### src/rtl/mem_sl_pkg.sv
// mem_sl_pkg: shared definitions for the load/store memory stage.
//   - bus widths
//   - load/store opcodes (MIPS encoding)
//   - FSM state encoding
//   - byte-lane select constants
//   - opcode classification helpers
package mem_sl_pkg;

  localparam int DATA_BUS     = 32;
  localparam int ADDR_BUS     = 32;
  localparam int REG_ADDR_BUS = 5;
  localparam int INST_OP_BUS  = 6;
  localparam int BYTE_SEL_BUS = 4;

  localparam logic [INST_OP_BUS-1:0] OP_LB  = 6'h20;
  localparam logic [INST_OP_BUS-1:0] OP_LH  = 6'h21;
  localparam logic [INST_OP_BUS-1:0] OP_LWL = 6'h22;
  localparam logic [INST_OP_BUS-1:0] OP_LW  = 6'h23;
  localparam logic [INST_OP_BUS-1:0] OP_LBU = 6'h24;
  localparam logic [INST_OP_BUS-1:0] OP_LHU = 6'h25;
  localparam logic [INST_OP_BUS-1:0] OP_LWR = 6'h26;
  localparam logic [INST_OP_BUS-1:0] OP_SB  = 6'h28;
  localparam logic [INST_OP_BUS-1:0] OP_SH  = 6'h29;
  localparam logic [INST_OP_BUS-1:0] OP_SWL = 6'h2A;
  localparam logic [INST_OP_BUS-1:0] OP_SW  = 6'h2B;
  localparam logic [INST_OP_BUS-1:0] OP_SWR = 6'h2E;

  typedef enum logic {
    MEM_IDLE   = 1'b0,
    MEM_ACCESS = 1'b1
  } mem_state_e;

  localparam logic [BYTE_SEL_BUS-1:0] SEL_NONE = 4'b0000;
  localparam logic [BYTE_SEL_BUS-1:0] SEL_B0   = 4'b0001;
  localparam logic [BYTE_SEL_BUS-1:0] SEL_B1   = 4'b0010;
  localparam logic [BYTE_SEL_BUS-1:0] SEL_B2   = 4'b0100;
  localparam logic [BYTE_SEL_BUS-1:0] SEL_B3   = 4'b1000;
  localparam logic [BYTE_SEL_BUS-1:0] SEL_H0   = 4'b0011;
  localparam logic [BYTE_SEL_BUS-1:0] SEL_H1   = 4'b1100;
  localparam logic [BYTE_SEL_BUS-1:0] SEL_W    = 4'b1111;

  function automatic logic is_store_op(input logic [INST_OP_BUS-1:0] op);
    return (op == OP_SB) || (op == OP_SH) || (op == OP_SWL) ||
           (op == OP_SW) || (op == OP_SWR);
  endfunction

  function automatic logic is_load_op(input logic [INST_OP_BUS-1:0] op);
    return (op == OP_LB) || (op == OP_LH) || (op == OP_LWL) || (op == OP_LW) ||
           (op == OP_LBU) || (op == OP_LHU) || (op == OP_LWR);
  endfunction

  function automatic logic is_mem_op(input logic [INST_OP_BUS-1:0] op);
    return is_load_op(op) || is_store_op(op);
  endfunction

  function automatic logic [BYTE_SEL_BUS-1:0] byte_sel(input logic [1:0] off);
    case (off)
      2'd0:    return SEL_B0;
      2'd1:    return SEL_B1;
      2'd2:    return SEL_B2;
      default: return SEL_B3;
    endcase
  endfunction

endpackage

### src/rtl/mem_sl_align.sv
// mem_align: purely combinational byte-lane steering for loads and stores.
// Ports:
//   op         in   opcode
//   offset     in   address bits [1:0]
//   rt         in   store data / LWL-LWR merge source
//   read_word  in   word returned by the RAM
//   ram_sel    out  byte-lane enables (bit i = byte i, little-endian)
//   write_data out  lane-aligned store data
//   load_data  out  extended or merged load result
//   misalign   out  halfword/word access not naturally aligned
module mem_align
  import mem_sl_pkg::*;
(
  input  logic [INST_OP_BUS-1:0]  op,
  input  logic [1:0]              offset,
  input  logic [DATA_BUS-1:0]     rt,
  input  logic [DATA_BUS-1:0]     read_word,
  output logic [BYTE_SEL_BUS-1:0] ram_sel,
  output logic [DATA_BUS-1:0]     write_data,
  output logic [DATA_BUS-1:0]     load_data,
  output logic                    misalign
);

  logic [7:0]  byte_v;
  logic [15:0] half_v;

  always_comb begin
    ram_sel    = SEL_NONE;
    write_data = '0;
    load_data  = '0;
    misalign   = 1'b0;

    case (offset)
      2'd0:    byte_v = read_word[7:0];
      2'd1:    byte_v = read_word[15:8];
      2'd2:    byte_v = read_word[23:16];
      default: byte_v = read_word[31:24];
    endcase
    half_v = offset[1] ? read_word[31:16] : read_word[15:0];

    case (op)
      OP_LB: begin
        ram_sel   = byte_sel(offset);
        load_data = {{24{byte_v[7]}}, byte_v};
      end
      OP_LBU: begin
        ram_sel   = byte_sel(offset);
        load_data = {24'b0, byte_v};
      end
      OP_LH: begin
        ram_sel   = offset[1] ? SEL_H1 : SEL_H0;
        load_data = {{16{half_v[15]}}, half_v};
        misalign  = offset[0];
      end
      OP_LHU: begin
        ram_sel   = offset[1] ? SEL_H1 : SEL_H0;
        load_data = {16'b0, half_v};
        misalign  = offset[0];
      end
      OP_LW: begin
        ram_sel   = SEL_W;
        load_data = read_word;
        misalign  = (offset != 2'd0);
      end
      // LWL fills the upper bytes of rt from the low end of the word.
      OP_LWL: begin
        ram_sel = SEL_W;
        case (offset)
          2'd0:    load_data = {read_word[7:0],  rt[23:0]};
          2'd1:    load_data = {read_word[15:0], rt[15:0]};
          2'd2:    load_data = {read_word[23:0], rt[7:0]};
          default: load_data = read_word;
        endcase
      end
      // LWR fills the lower bytes of rt from the high end of the word.
      OP_LWR: begin
        ram_sel = SEL_W;
        case (offset)
          2'd0:    load_data = read_word;
          2'd1:    load_data = {rt[31:24], read_word[31:8]};
          2'd2:    load_data = {rt[31:16], read_word[31:16]};
          default: load_data = {rt[31:8],  read_word[31:24]};
        endcase
      end
      OP_SB: begin
        ram_sel    = byte_sel(offset);
        write_data = {4{rt[7:0]}};
      end
      OP_SH: begin
        ram_sel    = offset[1] ? SEL_H1 : SEL_H0;
        write_data = {2{rt[15:0]}};
        misalign   = offset[0];
      end
      OP_SW: begin
        ram_sel    = SEL_W;
        write_data = rt;
        misalign   = (offset != 2'd0);
      end
      OP_SWL: begin
        case (offset)
          2'd0:    begin ram_sel = 4'b0001; write_data = {24'b0, rt[31:24]}; end
          2'd1:    begin ram_sel = 4'b0011; write_data = {16'b0, rt[31:16]}; end
          2'd2:    begin ram_sel = 4'b0111; write_data = {8'b0,  rt[31:8]};  end
          default: begin ram_sel = 4'b1111; write_data = rt;                 end
        endcase
      end
      OP_SWR: begin
        case (offset)
          2'd0:    begin ram_sel = 4'b1111; write_data = rt;                 end
          2'd1:    begin ram_sel = 4'b1110; write_data = {rt[23:0], 8'b0};  end
          2'd2:    begin ram_sel = 4'b1100; write_data = {rt[15:0], 16'b0}; end
          default: begin ram_sel = 4'b1000; write_data = {rt[7:0],  24'b0}; end
        endcase
      end
      default: ;
    endcase
  end

endmodule

### src/rtl/mem_sl.sv
// mem_sl: load/store memory-access stage.
// Ports:
//   clk, rst                 clock; asynchronous active-low reset
//   in_valid, flush          instruction present from EX; pipeline flush
//   mem_op, mem_addr, rt_data, in_wreg_*   decoded instruction from EX
//   ram_*                    data-RAM bus (registered), ram_read_data/ram_ready back
//   stall_req                hold IF/ID/EX while an access is outstanding
//   out_valid, write_reg_*   WB result
//   addr_err_load/store, bad_vaddr   misalignment exception report
//   state_dbg                current FSM state (MEM_IDLE / MEM_ACCESS)
//
// Handshake: EX holds its inputs while stall_req=1; an instruction is
// accepted on a rising edge where the stage is in IDLE with in_valid=1.
// The RAM holds ram_* stable until it answers with ram_ready=1 for one
// cycle, with ram_read_data valid in that same cycle.
module mem_sl
  import mem_sl_pkg::*;
(
  input  logic                    clk,
  input  logic                    rst,
  input  logic                    in_valid,
  input  logic                    flush,
  input  logic [INST_OP_BUS-1:0]  mem_op,
  input  logic [ADDR_BUS-1:0]     mem_addr,
  input  logic [DATA_BUS-1:0]     rt_data,
  input  logic                    in_wreg_en,
  input  logic [REG_ADDR_BUS-1:0] in_wreg_addr,
  input  logic [DATA_BUS-1:0]     in_wreg_data,
  output logic                    ram_en,
  output logic                    ram_write_en,
  output logic [BYTE_SEL_BUS-1:0] ram_sel,
  output logic [ADDR_BUS-1:0]     ram_addr,
  output logic [DATA_BUS-1:0]     ram_write_data,
  input  logic [DATA_BUS-1:0]     ram_read_data,
  input  logic                    ram_ready,
  output logic                    stall_req,
  output logic                    out_valid,
  output logic                    write_reg_en,
  output logic [REG_ADDR_BUS-1:0] write_reg_addr,
  output logic [DATA_BUS-1:0]     write_data,
  output logic                    addr_err_load,
  output logic                    addr_err_store,
  output logic [ADDR_BUS-1:0]     bad_vaddr,
  output logic                    state_dbg
);

  mem_state_e              state;
  logic [INST_OP_BUS-1:0]  op_q;
  logic [1:0]              off_q;
  logic [DATA_BUS-1:0]     rt_q;
  logic [REG_ADDR_BUS-1:0] wa_q;
  logic                    drop_q;   // flush seen during the access

  // The aligner sees the incoming instruction in IDLE (lane select, store
  // data, misalignment) and the captured one in ACCESS (load merge).
  logic [INST_OP_BUS-1:0]  al_op;
  logic [1:0]              al_off;
  logic [DATA_BUS-1:0]     al_rt;
  logic [BYTE_SEL_BUS-1:0] al_sel;
  logic [DATA_BUS-1:0]     al_wdata;
  logic [DATA_BUS-1:0]     al_load;
  logic                    al_misalign;
  logic                    accept_mem;

  assign al_op  = (state == MEM_IDLE) ? mem_op        : op_q;
  assign al_off = (state == MEM_IDLE) ? mem_addr[1:0] : off_q;
  assign al_rt  = (state == MEM_IDLE) ? rt_data       : rt_q;

  mem_align u_align (
    .op         (al_op),
    .offset     (al_off),
    .rt         (al_rt),
    .read_word  (ram_read_data),
    .ram_sel    (al_sel),
    .write_data (al_wdata),
    .load_data  (al_load),
    .misalign   (al_misalign)
  );

  assign accept_mem = (state == MEM_IDLE) && in_valid && !flush &&
                      is_mem_op(mem_op) && !al_misalign;
  assign stall_req  = accept_mem || ((state == MEM_ACCESS) && !ram_ready);
  assign state_dbg  = state;

  always_ff @(posedge clk or negedge rst) begin
    if (!rst) begin
      state          <= MEM_IDLE;
      op_q           <= '0;
      off_q          <= '0;
      rt_q           <= '0;
      wa_q           <= '0;
      drop_q         <= 1'b0;
      ram_en         <= 1'b0;
      ram_write_en   <= 1'b0;
      ram_sel        <= SEL_NONE;
      ram_addr       <= '0;
      ram_write_data <= '0;
      out_valid      <= 1'b0;
      write_reg_en   <= 1'b0;
      write_reg_addr <= '0;
      write_data     <= '0;
      addr_err_load  <= 1'b0;
      addr_err_store <= 1'b0;
      bad_vaddr      <= '0;
    end else begin
      out_valid      <= 1'b0;
      addr_err_load  <= 1'b0;
      addr_err_store <= 1'b0;
      case (state)
        MEM_IDLE: begin
          if (in_valid && !flush) begin
            if (!is_mem_op(mem_op)) begin
              out_valid      <= 1'b1;
              write_reg_en   <= in_wreg_en;
              write_reg_addr <= in_wreg_addr;
              write_data     <= in_wreg_data;
            end else if (al_misalign) begin
              out_valid      <= 1'b1;
              write_reg_en   <= 1'b0;
              write_reg_addr <= in_wreg_addr;
              addr_err_load  <= !is_store_op(mem_op);
              addr_err_store <= is_store_op(mem_op);
              bad_vaddr      <= mem_addr;
            end else begin
              op_q           <= mem_op;
              off_q          <= mem_addr[1:0];
              rt_q           <= rt_data;
              wa_q           <= in_wreg_addr;
              drop_q         <= 1'b0;
              ram_en         <= 1'b1;
              ram_write_en   <= is_store_op(mem_op);
              ram_sel        <= al_sel;
              ram_addr       <= {mem_addr[ADDR_BUS-1:2], 2'b00};
              ram_write_data <= al_wdata;
              state          <= MEM_ACCESS;
            end
          end
        end
        MEM_ACCESS: begin
          if (ram_ready) begin
            ram_en       <= 1'b0;
            ram_write_en <= 1'b0;
            state        <= MEM_IDLE;
            // A flushed access still completes on the bus; only the
            // writeback is suppressed.
            if (!(drop_q || flush)) begin
              out_valid      <= 1'b1;
              write_reg_addr <= wa_q;
              if (is_store_op(op_q)) begin
                write_reg_en <= 1'b0;
              end else begin
                write_reg_en <= 1'b1;
                write_data   <= al_load;
              end
            end
          end else if (flush) begin
            drop_q <= 1'b1;
          end
        end
        default: state <= MEM_IDLE;
      endcase
    end
  end

endmodule

### config.mk
export PLATFORM = asap7
export DESIGN_NAME = mem_sl
export DESIGN_NICKNAME = d
export VERILOG_FILES = /design/src/rtl/mem_sl_pkg.sv /design/src/rtl/mem_sl_align.sv /design/src/rtl/mem_sl.sv
export SDC_FILE = /design/constraint.sdc
export NUM_CORES = 1
export LEC_CHECK = 0
export BUFFER_PORTS_ARGS = -buffer_cell BUFx2_ASAP7_75t_R
export CORE_ASPECT_RATIO = 0.5
export CORE_MARGIN = 2.5
export CORE_UTILIZATION = 51
export CORNER = BC
export DETAILED_ROUTE_END_ITERATION = 10
export PLACE_DENSITY = 0.78
export SYNTH_ARGS = -nofsm -noshare
export SYNTH_HDL_FRONTEND = slang
export SYNTH_SLANG_ARGS = --single-unit
export TNS_END_PERCENT = 5
### constraint.sdc
# times in ps, capacitances in fF
create_clock -name clk -period 275 [get_ports clk]
set_input_delay 27.5 -clock clk [delete_from_list [all_inputs] [get_ports clk]]
set_output_delay 27.5 -clock clk [all_outputs]
set_load 1 [all_outputs]
After elaboration in Yosys (flattened, before gate mapping)
Cells that the tools add are included.
{ "classes": {"n_eq_ne": 41, "n_bitwise": 2, "n_reduce_logical": 39, "n_mux": 70} }
{ "ops": {"columns": ["operator", "n"], "rows": [
  ["32-bit one-hot mux with 3 select lines", 4],
  ["32-bit one-hot mux with 7 select lines", 1],
  ["32-bit 2-to-1 mux", 6],
  ["6-bit equality test (second input constant)", 29],
  ["32-bit one-hot mux with 5 select lines", 1],
  ["32-bit one-hot mux with 2 select lines", 1],
  ["1-bit 2-to-1 mux", 35],
  ["5-bit 2-to-1 mux", 5],
  ["4-bit one-hot mux with 3 select lines", 2],
  ["8-bit one-hot mux with 3 select lines", 1],
  ["4-bit one-hot mux with 5 select lines", 1],
  ["1-bit logical OR", 17],
  ["16-bit 2-to-1 mux", 1],
  ["4-bit AND reduction", 4],
  ["2-bit inequality test (second input constant)", 7],
  ["1-bit one-hot mux with 2 select lines", 7],
  ["5-bit one-hot mux with 2 select lines", 1],
  ["5-bit AND reduction", 2],
  ["3-bit one-hot mux with 3 select lines", 1],
  ["1-bit logical AND", 6],
  ["6-bit 2-to-1 mux", 1],
  ["3-bit OR reduction", 2],
  ["1-bit logical NOT", 4],
  ["4-bit 2-to-1 mux", 1],
  ["other kinds (10)", 12]
]} }
{ "word_totals": {"inputBits": 145, "ff_bits": 188, "word_cells": 170, "out_inout_bits": 145} }

Depth between registers and ports, before layout
Gate-level depths: netlist of the first run.
{ "depth": {"depth_word": 11, "ltp_mapped": 11, "ltp_nobuf": 8} }

By module
Synthesis of the first run repeated with hierarchy kept, for this count alone.
{ "unflattened": {"hier_cells": 1450, "hier_area_um2": 182.614} }
{ "modules_own_cells": {"columns": ["mod", "seq_area_each_um2", "instances", "cells_each", "area_each_um2"], "rows": [
  ["mem_sl", 71.267, 1, 952, 133.261],
  ["mem_align", 0.000, 1, 498, 49.353]
]} }

Least setup slack after synthesis of the first run
OpenSTA, ideal clock, no wires.
{ "synth_path": {"path_type": "register to output", "startpoint": "register state, in the netlist state_dbg", "endpoint": "output stall_req", "required_time_ps": 247.5, "setup_slack_ps": -4.4, "stages_incl_launch_ff": 10, "arrival_time_ps": 251.9, "cell_sequence": "DFFASRHQNx1 > INVx1 > AND3x1 > OA211x2 > AO32x1 > BUFx6f > NOR2x2 > BUFx3 > BUFx2 > AO21x1"} }
{ "synth_via": {"elab_chain_len": 7} }
{ "synth_lines": {"columns": ["item", "line_no", "text"], "rows": [
  ["from (decl)", "mem_sl.sv:47", "mem_state_e state;"],
  ["from (signal assigned)", "mem_sl.sv:87", "state <= MEM_IDLE;"],
  ["from (signal assigned)", "mem_sl.sv:135", "state <= MEM_ACCESS;"],
  ["from (signal assigned)", "mem_sl.sv:143", "state <= MEM_IDLE;"],
  ["6-bit 2-to-1 mux", "mem_sl.sv:65", "assign al_op = (state == MEM_IDLE) ? mem_op : op_q;"],
  ["6-bit equality test", "mem_sl_align.sv:41", "case (op)"],
  ["3-bit OR reduction (no source line) or 2-bit OR reduction (tied branches)", null, null],
  ["1-bit one-hot mux with 2 select lines", "mem_sl_align.sv:41", null],
  ["1-bit logical NOT", "mem_sl.sv:81", "is_mem_op(mem_op) && !al_misalign;"],
  ["1-bit logical AND", "mem_sl.sv:81", null],
  ["1-bit logical OR *", "mem_sl.sv:82", "assign stall_req = accept_mem || ((state == MEM_ACCESS) && !ram_ready);"],
  ["to (decl)", "mem_sl.sv:36", "output logic stall_req,"]
]} }
Every way passes the cells marked *; elsewhere a longest branch is shown, timed or not.

Worst setup path in the final report of the first run
Ends and elaborated chain as after synthesis.

==> results of run 1 <==
[flip-flops by register name, indices dropped and copies added (netlist names), 2 cells and up]
name            flops
bad_vaddr          32
ram_write_data     32
rt_q               32
write_data         32
ram_addr           30
op_q                6
wa_q                5
write_reg_addr      5
ram_sel             4
off_q               2
[logic make-up (layout without fill, tap and decap cells)]
family / after synthesis / after routing / synth area share (%)
buf+inv: 280 / 922 / 9.00
compound gates: 506 / 506 / 31.8
flops: 188 / 188 / 39.6
other cells: 2 / 190 / 0.0486
simple gates: 395 / 396 / 19.5
[worst min-delay path: stages]
cell    delay [ps]
BUFx2           11
BUFx2           14
BUFx2           14
AO21x1          15
[cell type report]
| class | instances | area [sq um] |
|---|---|---|
| fillers | 1621 | 90.3 |
| tie cells | 190 | 8.31 |
| repair buffers | 714 | 59.7 |
| inverters | 176 | 7.76 |
| multi-input cells | 902 | 93.5 |
| well taps | 121 | 3.53 |
| flip-flops and latches | 188 | 71.3 |
| clock buffers | 17 | 5.31 |
| clock inverters | 15 | 3.92 |
[metal layers]
metal	routed length, um	track usage (%)	part of all wire (%)	up-vias
M1	-	-	-	6258
M2	1780	25.0	28	9330
M3	3000	24.6	48	1873
M4	1030	5.06	16	367
M5	448	5.05	7.2	6
M6	1	0	0.016	2
M7	0	0	0	-
[Yosys cell counts (all sizes together)]
cell       number  area [sq um]
OAI21          21          2.45
AOI22          13          1.90
DFFASRHQN     188          71.3
OR5             1         0.117
AND5            2         0.233
OA22           13          1.90
OAI22           8          1.17
AND2           90          7.87
OR3            47          4.13
AO222          26          4.55
AO211           2         0.467
AOI21          18          2.10
OR2            34          2.97
AND4            6         0.627
INV           176          7.74
AO21          208          18.3
AOI211          9          1.57
OA21           45          4.59
AO32           35          4.08
AOI221          3         0.612
BUF           104          8.44
NAND3           1         0.160
OA222           2         0.350
OA211          60          7.00
NAND2          73          6.50
TIEHI           1        0.0437
AO221          31          4.52
TIELO           1        0.0437
AO22           11          1.44
OR4             5         0.510
OA221           1         0.233
AND3           42          3.67
NOR2           94          8.28
[worst min-delay path by stage]
stage / startpoint / to / slack, ps / cells after the start
6_report: rt_data[13] / rt_q[13] / -5 / 4
3_3_place_gp: write_reg_en / write_reg_en / 38 / 1
4_1_cts: mem_addr[17] / ram_addr[17] / 0.08 / 4
5_1_grt: mem_addr[26] / bad_vaddr[26] / -0.8 / 4
3_5_place_dp: write_reg_en / write_reg_en / 38 / 1
2_1_floorplan: rst / addr_err_load / 11 / 0
[what timing repair did]
| action | in CTS | in global routing |
|---|---|---|
| endpoints found under the hold margin | 150 | 31 |
| hold buffers | 193 | 25 |
| setup buffers | 6 | 18 |
| gates cloned | 4 | 8 |
| resized for setup | 25 | 48 |
| pin swaps | 11 | 11 |
| endpoints found under the setup margin | 90 | 177 |
[report_power, final]
part | leakage [nW] | internal (mW) | switching (mW) | total [mW]
registers | 22.1 | 1.29 | 0.190 | 1.48
logic | 118 | 0.832 | 0.719 | 1.55
clock network | 7.19 | 0.635 | 0.549 | 1.18
[per-stage QoR]
step	hold WS (ps)	utilization [%]	TNS [ps]	cells	instance area [sq um]
3_3_place_gp	37.9	64.6	0	2037	222
2_1_floorplan	10.6	-	-9.03	1559	188
5_1_grt	-0.752	73.7	-4028	2323	253
3_5_place_dp	38.3	64.6	0	2037	222
4_1_cts	0.0766	71.9	-1059	2272	247
6_report	-4.55	73.7	-3453	2323	253
[placed cells by master, fill, tap and decap left out, types with 21 or more instances in the layout]
master	n
OAI21x1	21
OR3x1	45
AO221x1	31
AO222x2	26
NOR2x1	87
TIEHIx1	188
AO21x1	195
AND2x2	88
OA21x2	45
AND3x1	40
OR2x2	33
OA211x2	60
AO32x1	34
NAND2x1	66
DFFASRHQNx1	188
BUFx2	503
INVx1	174
BUFx6f	57
BUFx3	141
==> summary.txt, run 1 <==
Cell Area, Synth - 180 sq um
Worst-skew pair later-pin latency - 78 ps
Peak VDD IR - 0.0100 V
Port Buffers - 287
Total Nets Final - 2334
Clock Sinks - 188
Final Max Slew Viols - 0
MaxCap Viol Count - 0
Root Buffer Master - BUFx8
Worst Path Arrival - 294 ps
Routed Antenna Nets - 0
R2R setup slack - -37 ps
Syn. warnings - 1
WL/cell - 2.70 um
TritonCTS clock tree - done
Final cycle utilization of the critical path - 117%
Share of cells above drive strength 1 - 48.0%
Max H-tree Level - 4
Reg2reg end - bad_vaddr[31]
Reg-to-Reg Start - state_dbg
RSZ-0062 raised after global routing - true
Relative slew slack - 36.3%
Maximum clock path buffer count - 2
Post-route DRC - 0
Failing checks - negative hold slack, negative setup slack
DP HPWL - 4.61 mm
Critical path's most frequent cell - BUFx3
Clk_skew - 22.4 ps
CP startpoint kind - flop
Total Routing Usage GR - 12.2%
Routed WL - 6.26 mm
Highest clock rate - 3.11 GHz
DR pass1 iterations - 4
CP startpoint - state_dbg
Worst Setup Slack post-DPL - 0.998 ps
First-pass GRT wire length - 8.94 mm
Post-synthesis sequential area ratio - 39.6%
Worst path required time - 248 ps
DR vias/cell - 7.68
Tot Pwr - 4.22 mW
Initial drt markers - 531
Worst Hold Class - primary input to flop
Leak pwr - 147 nW
Number of synthesized register bits - 188
Mapped Cells - 1371
Critical path's slowest cell - DFFASRHQNx1
Fin. Hold Viols - 10
CTS Buf Count - 17
Via count - 17800
Number of diodes - 0
Area grow syn2layout - 40.8%
Status - finished with violations
Worst slew pin tran - 204 ps
Core Area - 344 sq um
CP Capture Type - primary output
DIE HEIGHT - 18.3 um
Critical path peak fanout - 5
Synth cell types - 42
Min Tclk post-route - 322 ps
Final Hold Slack - -4.55 ps
Final worst slack - -46.7 ps
Largest net degree at the start of global routing - 60
R2R cell count - 13
Critical path depth - 10
Initial Util - 52.4%
Die width - 31.6 um
Clock-pin slew on the worst setup and hold paths - 14 ps
Buf+Inv Stages, Crit Path - 5
Worst stage delay on the critical path - 55 ps
Power per standard cell area - 16600 mW/mm^2
Die area - 577 sq um
GRT overflow - 0
CP delay by family, top - buffers and inverters
Crit path to - stall_req
CP Class - flop to primary output
# setup viols final - 178
Std cell rows - 48
Syn Area/Cell - 0.131 sq um
Vias in the first global route - 15700
Crit-path cells - BUFx3, BUFx6f, BUFx3, NAND2x1, OR4x1, AO21x1, NOR2x2, BUFx6f, AO21x1, BUFx3
GP Congestion - 0.627
# IOs - 290
No activity file was read; power rests on OpenSTA's default activity.
==> run 2, diff against run 1 <==
--- a/config.mk
+++ b/config.mk
@@ -6,6 +6,7 @@
 export NUM_CORES = 1
 export LEC_CHECK = 0
 export BUFFER_PORTS_ARGS = -buffer_cell BUFx2_ASAP7_75t_R
+export CAP_MARGIN = 20
 export CORE_ASPECT_RATIO = 0.5
 export CORE_MARGIN = 2.5
 export CORE_UTILIZATION = 51
==> constraint.sdc (replaced) <==
# times in ps, capacitances in fF
create_clock -name clk -period 275 [get_ports clk]
set_input_delay 13.75 -clock clk [delete_from_list [all_inputs] [get_ports clk]]
set_output_delay 13.75 -clock clk [all_outputs]
set_load 1 [all_outputs]
==> summary.txt, run 2 (synthesis results as in run 1) <==
Status - finished with violations
Failing checks - negative setup slack
Maximum clock path buffer count - 2
Worst-skew pair later-pin latency - 62 ps
Fin util - 76.2%
Crit path to - stall_req
TritonCTS clock tree - done
Multi-input gate area - 93.4 sq um
M3 Wirelength - 3.26 mm
Routed Antenna Nets - 0
Port Buffers - 287
# IOs - 290
Critical path's slowest cell - DFFASRHQNx1
Crit-path cells - BUFx4f, OR2x2, AND2x2, NAND2x1, AO32x2, NOR2x2, BUFx12f, AO21x1, BUFx3
# setup viols final - 139
CTS Buf Count - 17
Clock Sinks - 188
Die area - 577 sq um
WL M2 - 1.82 mm
DR pass1 iterations - 7
Final cycle utilization of the critical path - 110%
Largest net degree at the start of global routing - 66
Min Tclk post-route - 302 ps
Pint - 2.76 mW
Critical path peak fanout - 6
GP Congestion - 0.621
Root Buffer Master - BUFx8
Fin. Hold Viols - 0
Final Hold Slack - 1.57 ps
Clk pwr share - 27.4%
Area grow syn2layout - 45.5%
Routed WL - 6.74 mm
CP startpoint kind - flop
Initial Util - 52.4%
Worst slew pin tran - 254 ps
Vias in the first global route - 17000
Logic gate share of total power - 37.5%
Peak VDD IR - 0.00940 V
Number of diodes - 0
Core Area - 344 sq um
MaxCap Viol Count - 0
Worst Path Arrival - 288 ps
Leak pwr - 151 nW
Highest clock rate - 3.31 GHz
Share of cells above drive strength 1 - 50.7%
WL/cell - 2.74 um
P_sw - 1.48 mW
CP startpoint - state_dbg
Total Routing Usage GR - 13.3%
Worst path required time - 261 ps
Reg power frac - 35.1%
Die width - 31.6 um
Worst Hold Class - primary input to flop
Clock-pin slew on the worst setup and hold paths - 14 ps
Initial drt markers - 546
M4 WL - 1.10 mm
Std cell rows - 48
DR vias/cell - 7.74
CP Capture Type - primary output
Total Nets Final - 2469
Sw frac - 34.9%
Via count - 19000
FF/Latch Area - 71.3 sq um
GRT overflow - 0
Reg-to-Reg Start - state_dbg
Max H-tree Level - 4
R2R cell count - 9
Final Max Slew Viols - 0
Post-route DRC - 0
First-pass GRT wire length - 9.77 mm
Filler Cell Count - 1455
DP HPWL - 4.55 mm
CP Class - flop to primary output
Commonest non-fill, non-tap cells in the layout - 665 x BUFx2, 198 x AO21x1, 188 x DFFASRHQNx1, 188 x TIEHIx1, 174 x INVx1
Final worst slack - -26.7 ps
Power per standard cell area - 16200 mW/mm^2
Reg2reg end - write_data[13]
RSZ-0062 raised after global routing - true
Leading cell type in the layout, fill and taps excluded - BUFx2
Worst stage delay on the critical path - 51 ps
Relative slew slack - 20.6%
DIE HEIGHT - 18.3 um
R2R setup slack - -17 ps
Clk_skew - 6.48 ps
## run 2: changes by cell type in the layout (fill, tap and decap cells not counted), sizes merged
| cell | before | now |
|---|---|---|
| AND4 | 7 | 6 |
| BUF | 731 | 867 |
| CKINVDC | 10 | 8 |
| INV | 181 | 183 |
## run 2: final cells by class
type                    instances  area share (%)
clock buffers                  17            2.03
clock inverters                15            1.34
inverters                     176            2.97
multi-input cells             901            35.7
flip-flops and latches        188            27.2
well taps                     121            1.35
tie cells                     190            3.17
repair buffers                850            26.3
## run 2: power by group through the flow
stage,combinational (mW),sequential (mW),clock [mW]
2_1_floorplan,0.904,1.47,0
6_report,1.59,1.49,1.16
3_5_place_dp,1.41,1.49,0
3_3_place_gp,1.40,1.49,0
4_1_cts,1.55,1.48,1.17
5_1_grt,1.66,1.50,1.19
## run 2: how the worst min path moves through the flow
stage                      from             end  slack (ps)  cells after the start
2_1_floorplan               rst   addr_err_load          -3                      0
3_3_place_gp        rt_data[17]        rt_q[17]          30                      2
3_5_place_dp        rt_data[18]        rt_q[18]          30                      2
4_1_cts         in_wreg_data[1]   write_data[1]       0.006                      6
5_1_grt        in_wreg_data[12]  write_data[12]           1                      4
6_report              mem_op[4]  addr_err_store           2                      5
## run 2: timing repair
| item | CTS | global route |
|---|---|---|
| hold buffers | 379 | 1 |
| pin swaps | 9 | 11 |
| setup endpoints to repair | 129 | 181 |
| gates resized for setup | 31 | 23 |
| cloned | 5 | 3 |
| hold endpoints to repair | 215 | 1 |
| setup buffers | 12 | 2 |
## run 2: worst max-delay path, delay by kind of cell (launching register included)
kind	cells	cell delay, ps
AOI/OAI and AO/OA	2	45
DFF	1	51
and+or+nand+nor	4	72
buffers and inverters	3	53
## run 2: layer usage
layer  vias to the layer above  share of wire [%]  global-route usage [%]
M3                        2240                 48                    27.4
M6                           4              0.030                       0
M4                         436                 16                    4.97
M7                           -                  0                       0
M1                        6525                  -                       -
M2                        9820                 27                    26.7
M5                          10                8.1                    6.08
## run 2: through the flow
stage | std cells | power [mW] | area, sq um | TNS, ps | setup slack (ps)
after floorplan | 1559 | 2.37 | 188 | -9.03 | -1.29
after global placement | 2024 | 2.89 | 220 | -44.9 | -4.08
after detailed placement | 2024 | 2.91 | 220 | -127 | -5.75
after CTS | 2452 | 4.19 | 260 | -218 | -26.2
after global routing | 2458 | 4.35 | 262 | -1703 | -34.2
final | 2458 | 4.24 | 262 | -930 | -26.7
==> run 3, diff against run 2 <==
--- a/config.mk
+++ b/config.mk
@@ -12,7 +12,7 @@
 export CORE_UTILIZATION = 51
 export CORNER = BC
 export DETAILED_ROUTE_END_ITERATION = 10
-export PLACE_DENSITY = 0.78
+export PLACE_DENSITY = 0.86
 export SYNTH_ARGS = -nofsm -noshare
 export SYNTH_HDL_FRONTEND = slang
 export SYNTH_SLANG_ARGS = --single-unit
==> summary.txt, run 3 (synthesis results as in run 1) <==
Vias in the first global route - 17300
Fin. Hold Viols - 0
TritonCTS clock tree - done
Worst slew pin tran - 233 ps
Critical path's most frequent cell - BUFx6f
M4 Resource Use GR - 6.13%
Leading cell type in the layout, fill and taps excluded - BUFx2
Reg-to-Reg Start - state_dbg
Crit-path cells - BUFx6f, BUFx12f, BUFx6f, NAND2x2, OA21x2, OA211x2, AO32x2, NOR2x2, BUFx6f, AO21x1, BUFx3
Worst Hold Class - primary input to flop
Via count - 19800
GRT overflow - 0
Min Tclk post-route - 304 ps
Hold Crit Start - in_wreg_data[22]
Clk pwr share - 27.2%
GR peak layer - M3
Std cell rows - 48
Tot Pwr - 4.28 mW
Failing checks - negative setup slack
M2 usage in global routing - 25.9%
Maximum clock path buffer count - 2
Logic gate share of total power - 37.9%
Initial Util - 52.4%
Worst path required time - 261 ps
CP Capture Type - primary output
Worst-skew pair later-pin latency - 63 ps
Total Nets Final - 2445
Highest clock rate - 3.29 GHz
DR vias/cell - 8.13
Post-route DRC - 0
Leak pwr - 151 nW
Peak VDD IR - 0.00840 V
CP Class - flop to primary output
Non-filler instance count after layout - 2434
Relative slew slack - 27.2%
Root Buffer Master - BUFx8
Critical path peak fanout - 6
Max H-tree Level - 4
M3 GRT Util - 29.5%
Routed WL - 7.35 mm
DIE HEIGHT - 18.3 um
# setup viols final - 139
Core Area - 344 sq um
Clock-pin slew on the worst setup and hold paths - 15 ps
Area grow syn2layout - 44.7%
Worst stage delay on the critical path - 43 ps
Power per standard cell area - 16500 mW/mm^2
Die width - 31.6 um
Total Routing Usage GR - 14.1%
Routed Antenna Nets - 0
DP HPWL - 4.70 mm
Share of cells above drive strength 1 - 50.1%
Final worst slack - -28.8 ps
Clock Sinks - 188
Dpl cells - 2018
Clk_skew - 5.72 ps
Number of diodes - 0
Largest net degree at the start of global routing - 58
DR pass1 iterations - 5
P_sw - 1.51 mW
Final Max Slew Viols - 0
CTS Buf Count - 17
Critical path's slowest cell - DFFASRHQNx1
Worst Path Arrival - 290 ps
Status - finished with violations
Reg power frac - 35.0%
Final cycle utilization of the critical path - 110%
CP startpoint kind - flop
RSZ-0062 raised after global routing - true
Port Buffers - 287
MaxCap Viol Count - 0
GP Congestion - 0.640
Post-placement cell area - 220 sq um
Post-route cell area - 260 sq um
Sw frac - 35.3%
CP startpoint - state_dbg
# IOs - 290
Pint - 2.77 mW
First-pass GRT wire length - 10.3 mm
Commonest non-fill, non-tap cells in the layout - 647 x BUFx2, 198 x AO21x1, 188 x DFFASRHQNx1, 188 x TIEHIx1, 174 x INVx1
Die area - 577 sq um
Initial drt markers - 679
WL/cell - 3.02 um
## run 3: path summary, 6_finish.rpt
check | to | slack (ps) | cells after the start
worst min-delay path | write_data[22] | 0.2 | 4
min in group asynchronous | ram_addr[28] | 10 | 5
worst max-delay path | stall_req | -29 | 11
worst min register to register | ram_write_data[23] | 39 | 1
worst max register to register | ram_write_data[31] | -24 | 14
max in group asynchronous | rt_q[6] | 165 | 5
## run 3: per-layer routing
| metal | wire length (um) | vias up |
|---|---|---|
| M3 | 3530 | 2837 |
| M1 | - | 6481 |
| M7 | 1 | - |
| M2 | 1660 | 9744 |
| M6 | 13 | 8 |
| M5 | 729 | 36 |
| M4 | 1410 | 679 |
## run 3: area by class of cell
| cell class | count | area (sq um) |
|---|---|---|
| Clock inverter | 14 | 3.35 |
| Sequential cell | 188 | 71.3 |
| Inverter | 176 | 7.77 |
| Multi-Input combinational cell | 903 | 94.0 |
| Fill cell | 1260 | 83.2 |
| Timing Repair Buffer | 824 | 66.6 |
| Clock buffer | 18 | 5.48 |
| Tie cell | 190 | 8.31 |
| Tap cell | 121 | 3.53 |
## run 3: repair_timing
item,in CTS,in global routing
hold endpoints to repair,212,17
endpoints found under the setup margin,109,182
pin swaps,6,11
resized for setup,22,50
hold buffers,344,17
setup buffers,11,5
cloned,3,5
## run 3: per-stage QoR
stage	util [%]	hold WS [ps]	TNS [ps]	worst slack, ps
global placement	63.9	29.6	-24.0	-3.40
finish	75.8	0.156	-1364	-28.8
global route	75.8	-1.73	-1574	-33.4
detailed placement	63.9	29.9	-261	-9.63
CTS	74.4	0.110	-348	-23.0
floorplan	-	-3.15	-9.03	-1.29
## run 3: critical path, delay by kind of cell (launching register included)
family / cells / cell delay, ps
compound gates: 4 / 84
flops: 1 / 43
simple gates: 2 / 21
buf+inv: 5 / 76
## run 3: power by group through the flow
stage	combinational (mW)	sequential [mW]	clock, mW
2_1_floorplan	0.904	1.47	0
3_3_place_gp	1.39	1.49	0
3_5_place_dp	1.41	1.50	0
4_1_cts	1.54	1.48	1.15
5_1_grt	1.67	1.51	1.20
6_report	1.62	1.50	1.16
